<file path="src/rtl/m_div_controller.sv">
// Sequencing FSM for the M-unit restoring divider: drives the m_registers
// R/D/Z selects, latches result selection/sign fix-up, and handles the
// RISC-V divide-by-zero and signed-overflow shortcuts.
`ifndef MUX_R_LENGTH
`define MUX_R_LENGTH 2
`endif
`ifndef MUX_D_LENGTH
`define MUX_D_LENGTH 2
`endif
`ifndef MUX_Z_LENGTH
`define MUX_Z_LENGTH 2
`endif

module m_div_controller #(
  parameter int XLEN  = 32,
  parameter int CNT_W = 5
) (
  input  logic                     clk,
  input  logic                     reset,
  input  logic                     start,
  input  logic [1:0]               op,
  input  logic                     rs1_msb,
  input  logic                     rs2_msb,
  input  logic                     rs2_zero,
  input  logic                     rs1_min,
  input  logic                     rs2_ones,
  input  logic                     flush,
  input  logic                     sub_neg,
  input  logic                     out_ready,
  output logic [`MUX_R_LENGTH-1:0] mux_R,
  output logic [`MUX_D_LENGTH-1:0] mux_D,
  output logic [`MUX_Z_LENGTH-1:0] mux_Z,
  output logic                     ready,
  output logic                     busy,
  output logic                     out_valid,
  output logic [1:0]               res_sel,
  output logic                     res_neg
);

  // Select encodings shared with m_registers.
  localparam logic [`MUX_R_LENGTH-1:0] R_KEEP     = 2'd0;
  localparam logic [`MUX_R_LENGTH-1:0] R_A        = 2'd1;
  localparam logic [`MUX_R_LENGTH-1:0] R_A_NEG    = 2'd2;
  localparam logic [`MUX_R_LENGTH-1:0] R_SUB_KEEP = 2'd3;

  localparam logic [`MUX_D_LENGTH-1:0] D_KEEP  = 2'd0;
  localparam logic [`MUX_D_LENGTH-1:0] D_B     = 2'd1;
  localparam logic [`MUX_D_LENGTH-1:0] D_B_NEG = 2'd2;
  localparam logic [`MUX_D_LENGTH-1:0] D_SHR   = 2'd3;

  localparam logic [`MUX_Z_LENGTH-1:0] Z_KEEP    = 2'd0;
  localparam logic [`MUX_Z_LENGTH-1:0] Z_ZERO    = 2'd1;
  localparam logic [`MUX_Z_LENGTH-1:0] Z_SHL_ADD = 2'd2;

  localparam logic [1:0] SEL_Z    = 2'b00;
  localparam logic [1:0] SEL_R    = 2'b01;
  localparam logic [1:0] SEL_ONES = 2'b10;

  localparam logic [CNT_W-1:0] CNT_LAST = CNT_W'(XLEN - 1);

  typedef enum logic [1:0] {
    IDLE = 2'd0,
    ITER = 2'd1,
    DONE = 2'd2
  } state_t;

  state_t           state_reg, state_next;
  logic [CNT_W-1:0] cnt_reg, cnt_next;
  logic [1:0]       res_sel_reg, res_sel_next;
  logic             res_neg_reg, res_neg_next;

  logic signed_op, neg_a, neg_b, overflow, accept;

  // The quotient/remainder update uses sub_neg directly inside the datapath.
  logic sub_neg_unused;
  assign sub_neg_unused = sub_neg;

  assign signed_op = ~op[0];
  assign neg_a     = signed_op & rs1_msb;
  assign neg_b     = signed_op & rs2_msb;
  assign overflow  = signed_op & rs1_min & rs2_ones;

  always_ff @(posedge clk or posedge reset) begin
    if (reset) begin
      state_reg   <= IDLE;
      cnt_reg     <= '0;
      res_sel_reg <= SEL_Z;
      res_neg_reg <= 1'b0;
    end else begin
      state_reg   <= state_next;
      cnt_reg     <= cnt_next;
      res_sel_reg <= res_sel_next;
      res_neg_reg <= res_neg_next;
    end
  end

  always_comb begin
    state_next   = state_reg;
    cnt_next     = cnt_reg;
    res_sel_next = res_sel_reg;
    res_neg_next = res_neg_reg;
    mux_R        = R_KEEP;
    mux_D        = D_KEEP;
    mux_Z        = Z_KEEP;
    ready        = 1'b0;
    busy         = 1'b0;
    out_valid    = 1'b0;
    accept       = 1'b0;

    case (state_reg)
      IDLE: begin
        ready = 1'b1;
      end
      ITER: begin
        busy  = 1'b1;
        mux_R = R_SUB_KEEP;
        mux_D = D_SHR;
        mux_Z = Z_SHL_ADD;
        if (cnt_reg == '0) begin
          state_next = DONE;
        end else begin
          cnt_next = cnt_reg - 1'b1;
        end
      end
      DONE: begin
        out_valid = 1'b1;
        ready     = out_ready;
        if (out_ready) begin
          state_next = IDLE;
        end
      end
      default: begin
        state_next = IDLE;
      end
    endcase

    // A start coinciding with the DONE handshake is accepted without an IDLE bubble.
    accept = start & ready & ~flush;
    if (accept) begin
      mux_Z = Z_ZERO;
      if (rs2_zero) begin
        mux_R        = R_A;
        res_sel_next = op[1] ? SEL_R : SEL_ONES;
        res_neg_next = 1'b0;
        state_next   = DONE;
      end else if (overflow) begin
        mux_R        = R_A;
        res_sel_next = op[1] ? SEL_Z : SEL_R;
        res_neg_next = 1'b0;
        state_next   = DONE;
      end else begin
        mux_R        = neg_a ? R_A_NEG : R_A;
        mux_D        = neg_b ? D_B_NEG : D_B;
        res_sel_next = op[1] ? SEL_R : SEL_Z;
        res_neg_next = op[1] ? neg_a : (neg_a ^ neg_b);
        cnt_next     = CNT_LAST;
        state_next   = ITER;
      end
    end

    if (flush) begin
      state_next = IDLE;
      mux_R      = R_KEEP;
      mux_D      = D_KEEP;
      mux_Z      = Z_KEEP;
    end
  end

  assign res_sel = res_sel_reg;
  assign res_neg = res_neg_reg;

`ifndef SYNTHESIS
  a_valid_not_busy: assert property (@(posedge clk) disable iff (reset) !(out_valid && busy));
  a_result_stable: assert property (@(posedge clk) disable iff (reset)
    (out_valid && !out_ready && !flush) |=> (out_valid && $stable(res_sel) && $stable(res_neg)));
`endif

endmodule

</file>
<file path="config.mk">
export PLATFORM = asap7
export DESIGN_NAME = m_div_controller
export DESIGN_NICKNAME = d
export VERILOG_FILES = /design/src/rtl/m_div_controller.sv
export SDC_FILE = /design/constraint.sdc
export NUM_CORES = 1
export LEC_CHECK = 0
export BUFFER_PORTS_ARGS = -buffer_cell BUFx2_ASAP7_75t_R
export CAP_MARGIN = 20
export CELL_PAD_IN_SITES_DETAIL_PLACEMENT = 0
export CELL_PAD_IN_SITES_GLOBAL_PLACEMENT = 1
export CORE_MARGIN = 1
export CORE_UTILIZATION = 43
export CORNER = TC
export CTS_BUF_LIST = BUFx4_ASAP7_75t_R
export DETAILED_ROUTE_END_ITERATION = 12
export HOLD_SLACK_MARGIN = 10.0
export PLACE_DENSITY = 0.95
export SLEW_MARGIN = 30
export SYNTH_ARGS = -nofsm -noshare
export SYNTH_HDL_FRONTEND = slang
export SYNTH_SLANG_ARGS = --single-unit
</file>
<file path="constraint.sdc">
# times in ps, capacitances in fF
create_clock -name clk -period 505 [get_ports clk]
set_input_delay 50.5 -clock clk [delete_from_list [all_inputs] [get_ports clk]]
set_output_delay 50.5 -clock clk [all_outputs]
set_load 5 [all_outputs]
</file>
======== Word-level counts from Yosys, hierarchy flattened ========
Index checks and enable logic that the tools add are counted.
word-level totals
  flip-flop bits (word level) ............. 10
  logic and storage cells ................. 59
  output and inout port bits .............. 12
  input port bits ......................... 13
cells by class
  add/subtract/negate cells ............... 1
  bitwise logic cells ..................... 9
  eq/ne operators ......................... 5
  multiplexer cells ....................... 37
  reductions and logical operators ........ 3
operators with widths
  operator             count
  $mux 2               22
  $mux 5               5
  $mux 1               8
  $ne 4x4->1 const B   2
  $and 1x1->1          6
  $pmux 2 s3           1
  $logic_not 5->1      1
  $sub 5x1->5 const B  1
  $ne 3x3->1 const B   1
  $reduce_and 3->1     1
  $eq 2x1->1 const B   1
  $eq 2x2->1 const B   1
  $logic_not 2->1      1
  $not 1->1            2
  $pmux 1 s2           1
  $xor 1x1->1          1

======== Depth between registers and ports, before layout ========
Gate-level depths: netlist of run 1.
  depth in word-level cells ............... 7
  mapped depth ............................ 5
  gate-level depth less buffers ........... 5

======== Worst setup path after synthesis of run 1 ========
No wires, ideal clock.
  path type ............................... reg-to-output
  start point ............................. register state_reg[1]
  end point ............................... output mux_D[1]
  required time ........................... 454.5 ps
  slack ................................... 230.0 ps
  path buffers ............................ 0
  data arrival time ....................... 224.6 ps
  stages on the path, launching flop included .. 6
  path through ............................ DFFASRHQNx1 OA211x2 NAND2x2 INVx6 AND3x1 AO21x1
between the ends
  cells in the longest elaborated chain, start to end .. 6
  elaborated cells on any way between the ends .. 11
  those cells by class .................... 2 x eq/ne; 6 x mux; 2 x bitwise; 1 x reduce/logical
ends and longest elaborated chain
  item                                           line  RTL
  start, declared                                67    state_t state_reg, state_next;
  start signal, assigned                         90    state_reg <= state_next;
  $eq 2x2->1 or $logic_not 2->1 (tied branches)  110   case (state_reg)
  $pmux 1 s2 (*)                                 110
  $and 1x1->1 (*) (2 in a row)                   138   accept = start & ready & ~flush;
  named net accept                               72    logic signed_op, neg_a, neg_b, overflow, accept;
  $mux 2 (*)                                     139   if (accept) begin
  $mux 2 (*)                                     161   if (flush) begin
  end, declared                                  31    output logic [`MUX_D_LENGTH-1:0] mux_D,
The timed path passes the listed nets; every way through them passes the cells marked *.

======== Worst setup path in the final report of run 1 ========
  start point ............................. register state_reg[1]
  end point ............................... output mux_D[1]
between the ends
  cells in the longest elaborated chain, start to end .. 6
  elaborated cells on any way between the ends .. 11
  those cells by class .................... 2 x eq/ne; 6 x mux; 2 x bitwise; 1 x reduce/logical
ends and longest elaborated chain
  item                                      line
  $eq 2x2->1, or another cell as far along  110
  $pmux 1 s2 or $mux 2 (tied branches)      110
  $and 1x1->1 or $mux 2 (tied branches)     138, 146
  $and 1x1->1 or $mux 2 (tied branches)     138, 141
  $mux 2 (*)                                139
  $mux 2 (*)                                161
Every way passes the cells marked *; elsewhere a longest branch is shown, timed or not.

==> results of run 1 <==
kinds of logic (layout without fill, tap and decap cells):
kind of cell | after synthesis | in the layout | share of synthesized area [%]
simple gates | 28 | 28 | 27.7
compound gates | 18 | 18 | 22.2
buf+inv | 16 | 42 | 8.10
flops | 10 | 10 | 38.3
xor+xnor | 2 | 2 | 3.24
other cells | 1 | 10 | 0.442
power groups by stage:
stage	registers (mW)	logic, mW	clock network, mW
after floorplan	0.0339	0.0244	0
after global placement	0.0347	0.0306	0
after detailed placement	0.0349	0.0309	0
after CTS	0.0344	0.0310	0.0199
after global routing	0.0351	0.0323	0.0208
final	0.0343	0.0309	0.0196
worst paths after layout:
| check | startpoint | end | slack [ps] | cells after the start |
|---|---|---|---|---|
| worst max-delay path | state_reg[1]$_DFFE_PP0P_ | mux_D[1] | 151 | 6 |
| worst min-delay path | reset | state_reg[1]$_DFFE_PP0P_ | 20 | 2 |
| worst max register to register | state_reg[0]$_DFFE_PP0P_ | cnt_reg[3]$_DFF_PP0_ | 273 | 5 |
| worst min register to register | res_neg$_DFFE_PP0P_ | res_neg$_DFFE_PP0P_ | 68 | 2 |
| max in group asynchronous | reset | cnt_reg[4]$_DFF_PP0_ | 466 | 2 |
| min in group clk | rs2_zero | res_sel[1]$_DFFE_PP0P_ | 37 | 3 |
per-stage QoR:
stage               power [mW]  utilization [%]  worst slack [ps]
finish                  0.0849             60.8               151
global route            0.0881             60.8               144
floorplan               0.0583                -               230
global placement        0.0653             59.1               209
detailed placement      0.0658             59.1               206
CTS                     0.0853             60.8               152
layer usage:
metal	wire length (um)	part of all wire [%]	up-vias
M1	-	-	312
M2	67	35	424
M3	93	49	53
M4	20	10	13
M5	10	5.2	0
M6	0	0	0
M7	0	0	-
area by class of cell:
class                           instances  area, um^2  share of cell area (%)
Tap cell                               34       0.991                    7.48
Clock buffer                            3       0.306                    2.31
Timing Repair Buffer                   23        1.68                    12.7
Sequential cell                        10        3.79                    28.6
Tie cell                               10       0.437                    3.30
Inverter                               15       0.729                    5.50
Clock inverter                          1      0.0583                   0.440
Multi-Input combinational cell         48        5.26                    39.7
synth_stat cells, types with 2 or more instances:
library cell,instances
NAND2x1,4
AO21x1,6
AOI21x1,2
DFFASRHQNx1,10
NOR2x1,4
XNOR2x2,2
NAND3x1,2
OA31x2,2
AND3x1,8
INVx1,14
OR3x1,4
AOI22x1,2
AND2x2,2
AND4x1,2
OA21x2,2
==> metrics.md, run 1 <==
| Metric | Value |
|---|---|
| M3 GRT Util | between 10% and 20% |
| Post-synthesis cell type count | 24 |
| Htree depth | 1 |
| CTS tree | built |
| Largest register FFs | 5 |
| Pwr dens | between 6000 and 7000 nW/um^2 |
| # setup viols final | 0 |
| Sequential Power Share | about 41% |
| Buffers plus inverters on the worst setup path | 2 |
| Post-Layout Cell Count | around 140 |
| Fin crit period | 354 ps |
| Postcts setup bufs | 0 |
| RePlAce Congestion | about 0.47 |
| Via density per instance | about 5.6 |
| Critical Path, Cell by Cell | OA211x2 > NAND2x2 > INVx6 > AND3x1 > AO21x1 > BUFx2 |
| CTS Root Cell | BUFx4 |
| Top post-synthesis cells by area | DFFASRHQNx1 38%, AND3x1 7.1%, INVx1 6.2% |
| CTS sink cnt | 10 |
| Cts repair resizes | 0 |
| Mapped Area | between 9 and 10 um^2 |
| P_int | 0.0533 mW |
| Starting Density | a little under half |
| Ys async rst share | 100% |
| CTS buffer count | 3 |
| Area delta synth->final | 33.9% |
| Instance count of the mapped netlist | 75 |
| Commonest cells after routing, fill and taps aside | 23 x BUFx2, 14 x INVx1, 10 x DFFASRHQNx1, 10 x TIEHIx1, 8 x AND3x1 |
| Worst rel slew slack | approximately three quarters |
| Outcome | finished clean |
| Worst Hold Class | input pin to asynchronous set/reset pin |
| Placed instance area | 12.9 um^2 |
| CP top delay family | flip-flops |
| Drt first pass iters | 4 |
| First-pass GRT wire length | approximately 310 um |
| VDD IR max | ~3100 uV |
| Vias | ~800 |
| Final nets | 124 |
| Switching Share | approximately 37% |
| Final Hold Viols | 0 |
| Worst-margin pin slew | between 80 and 90 ps |
| Final cycle utilization of the critical path | ~70% |
| Wire per inst | roughly 1.3 um |
| WS Path Type | flop to primary output |
| FMAX | ~2800 MHz |
| Busiest grt layer | M2 |
| Input/output buffers | 23 |
| Worst-Skew Late Latency | between 40 and 50 ps |
| Fill cells | roughly 140 |
| Pleak | just over 9 nW |
| Setup TNS | 0 ps |
| Setup Skew | approximately 1.9 ps |
| Diode count | 0 |
| Seq/Total Area, Yosys | a little under two fifths |
| Finished Cell Area | between 10 and 15 um^2 |
| Synth Register Bits | 10 |
| GR Util M4 | ~2.1% |
| Post-CTS Hold Buffers | 0 |
| # DRC | 0 |
| Area share of the leading cell type in the synthesized netlist | 38.3% |
| Routed Antenna Nets | 0 |
| Clock Power Share | roughly 23% |
| DRT iter0 DRCs | 20 |
| Worst EP arrival | about 300 ps |
| Worst hold margin | about 20 ps |
| Max stage delay on crit path | 78 ps |
| Die height | approximately 7 um |
| Clk buf depth | 2 |
| Core Box Area | 21.8 um^2 |
| Net Sw Power | 0.0316 mW |
| Final wirelength | roughly 190 um |
| Yosys warnings | 1 |
| DPL Wire Length | around 160 um |
| Chip width | approximately 7 um |
| Number of global-route vias before repair | around 760 |
| RSZ-0062 raised after global routing | no |
| Gr usage total | under 10% |
| Logic pwr share | 36.4% |
| Syn avg cell area | between 0.1 and 0.15 um^2 |
| Largest net degree at the start of global routing | 11 |
| Fraction of layout cells with a size suffix above 1 | a little over a third |
| Max_cap viols | 0 |
| Slowest-stage cell, CP | DFFASRHQNx1 |
| Slew Viols, Final | 0 |
| Total congestion overflow | 0 |
| CP endpoint kind | primary output |
| Worst EP required | around 450 ps |
| Dpl cells | 140 |
| Num rows | 17 |
| Startpoint types | flop |
| Yosys top cell by area | DFFASRHQNx1 |
| Commonest non-fill, non-tap cell in the layout | BUFx2 |
| Main synth FF type | DFFASRHQNx1 |
| Io pins | 25 |
| CTS clk-pin slew, worst paths | 16 ps |
| Die area | 46.2 um^2 |
| M2 Use GR | 11.9% |
| CP Max Fanout | 6 |
Note: power is estimated with default switching activity, not from simulation.
==> run 2, diff against run 1 <==
CORE_UTILIZATION = 36   (was 43)
PLACE_DENSITY = 0.89   (was 0.95)
clock period = 300 ps   (was 505 ps; I/O delays follow)
==> metrics.md, run 2 (synthesis gave the netlist of run 1 again) <==
| Metric | Value |
|---|---|
| Clk buf depth | 2 (unchanged) |
| Worst hold margin | 15.0 ps (-4.65 ps) |
| Die area | 52.5 um^2 (+14%) |
| CTS sink cnt | 10 (unchanged) |
| Worst rel slew slack | 72.7% (-0.37 points) |
| Die height | 7.24 um (+6.5%) |
| DPL Wire Length | 158 um (+1.7%) |
| Pleak | 10.1 nW (+8.7%) |
| Chip width | 7.24 um (+6.5%) |
| Setup Skew | 2.21 ps (+0.293 ps) |
| CTS clk-pin slew, worst paths | 17 ps (about the same) |
| Via density per instance | 5.16 (-7.3%) |
| Input/output buffers | 23 (unchanged) |
| Final wirelength | 200 um (+4.7%) |
| Final nets | 130 (+4.8%) |
| CTS Root Cell | BUFx4 |
| Routed Antenna Nets | 0 (unchanged) |
| Outcome | finished clean |
| Drt first pass iters | 3 (-1) |
| Worst EP arrival | 262 ps (-41 ps) |
| Total congestion overflow | 0 (unchanged) |
| DRT iter0 DRCs | 29 (+45%) |
| Worst Reg-to-Reg Cells | 6 (+1) |
| Final cycle utilization of the critical path | between 90% and 100% |
| # setup viols final | 0 (unchanged) |
| CTS buffer count | 3 (unchanged) |
| Largest register FFs | 5 (unchanged) |
| CTS tree | built |
| Area delta synth->final | 40.5% |
| WS Path Type | flop to primary output |
| Worst-Skew Late Latency | 48 ps (about the same) |
| Worst-margin pin slew | 87.2 ps (+1.18 ps) |
| Num rows | 19 (+2) |
| Commonest non-fill, non-tap cell in the layout | BUFx2 |
| Wire per inst | 1.30 um (-2.1%) |
| Util after Layout | 52.3% (-8.5 points) |
| Pwr dens | 10600 nW/um^2 (+65%) |
| Setup TNS | 0 ps (unchanged) |
| Number of global-route vias before repair | 838 (+11%) |
| Finished Cell Area | 13.9 um^2 (+5.0%) |
| Fin crit period | 292 ps |
| VDD IR max | 3640 uV (+17%) |
| Startpoint types | flop |
| CP Launch Point | state_reg[0]$_DFFE_PP0P_ |
| Pre-CTS setup slack | 41.2 ps (-165 ps) |
| Largest net degree at the start of global routing | 11 (unchanged) |
| Commonest cells after routing, fill and taps aside | 24 x BUFx2, 13 x INVx1, 10 x DFFASRHQNx1, 10 x TIEHIx1, 7 x AND3x1 |
| Slew Viols, Final | 0 (unchanged) |
| Io pins | 25 (unchanged) |
| CP endpoint kind | primary output |
| Htree depth | 1 (unchanged) |
| Core Box Area | 26.6 um^2 (+22%) |
| Fraction of layout cells with a size suffix above 1 | 41.4% (+5.0 points) |
| Worst Hold Class | input pin to asynchronous set/reset pin |
| Gr usage total | 5.46% (-0.20 points) |
| FMAX | 3420 MHz |
| Final worst setup slack | 7.92 ps (-143 ps) |
| First-pass GRT wire length | 357 um (+15%) |
| RSZ-0062 raised after global routing | no |
| Starting Density | 37.2% (-8.2 points) |
| Diode count | 0 (unchanged) |
| Vias | 795 (-0.87%) |
| Reg-to-Reg Start | state_reg[0]$_DFFE_PP0P_ |
| Fill cells | 158 (+17%) |
| Worst EP required | 270 ps (-184 ps) |
| Max_cap viols | 0 (unchanged) |
| Placed instance area | 13.2 um^2 (+2.3%) |
| RePlAce Congestion | 0.482 (+2.1%) |
| # DRC | 0 (unchanged) |
| Final Hold Viols | 0 (unchanged) |
| CP Max Fanout | 6 (unchanged) |
-- run 2: cell count changes in the layout (fill, tap and decap cells not counted), sizes merged --
cell	delta
BUF	+6
-- run 2: metrics by stage --
step,total power [mW],cells
2_1_floorplan,0.0981,84
6_report,0.147,154
4_1_cts,0.147,153
5_1_grt,0.153,154
3_5_place_dp,0.112,146
3_3_place_gp,0.111,146
-- run 2: worst paths after layout --
kind | endpoint | slack, ps
min in group clk | res_sel[1]$_DFFE_PP0P_ | 15
min reg2reg | res_neg$_DFFE_PP0P_ | 69
min | state_reg[0]$_DFFE_PP0P_ | 15
max in group asynchronous | cnt_reg[1]$_DFF_PP0_ | 263
max | mux_D[1] | 8
max reg2reg | state_reg[1]$_DFFE_PP0P_ | 61
-- run 2: critical path, cell delays in order, from the launching register on --
cell and delay [ps]:
DFFASRHQNx1 60, OA211x2 46, NAND2x2 22, INVx6 11, AND3x2 23, AO21x1 22, BUFx2 27
-- run 2: power by group --
part / total, mW / switching, mW / internal, mW
registers: 0.0563 / 0.00896 / 0.0474
clock network: 0.0337 / 0.0149 / 0.0188
logic: 0.0571 / 0.0306 / 0.0265
total: 0.147 / 0.0545 / 0.0926
-- run 2: cell type report --
type,instances,area (um^2),area share [%]
timing repair buffer,29,2.19,15.7
clock buffer,3,0.306,2.20
tie,10,0.437,3.14
sequential,10,3.79,27.3
tap,38,1.11,7.97
inverter,15,0.744,5.35
clock inverter,1,0.0583,0.419
multi-input combinational,48,5.28,37.9
-- run 2: repair_timing --
action | CTS | global route
resized for setup | 0 | 2
endpoints found under the setup margin | 4 | 4
pin swaps | 2 | 0
hold buffers | 1 | 0
setup buffers | 2 | 1
endpoints found under the hold margin | 10 | 0
-- run 2: routing by layer --
layer	track usage [%]	up-vias	wire [um]
M7	0	-	0
M6	0	0	0
M5	3.49	0	11
M4	1.95	10	19
M3	10.1	36	93
M2	11.6	425	76
M1	-	324	-
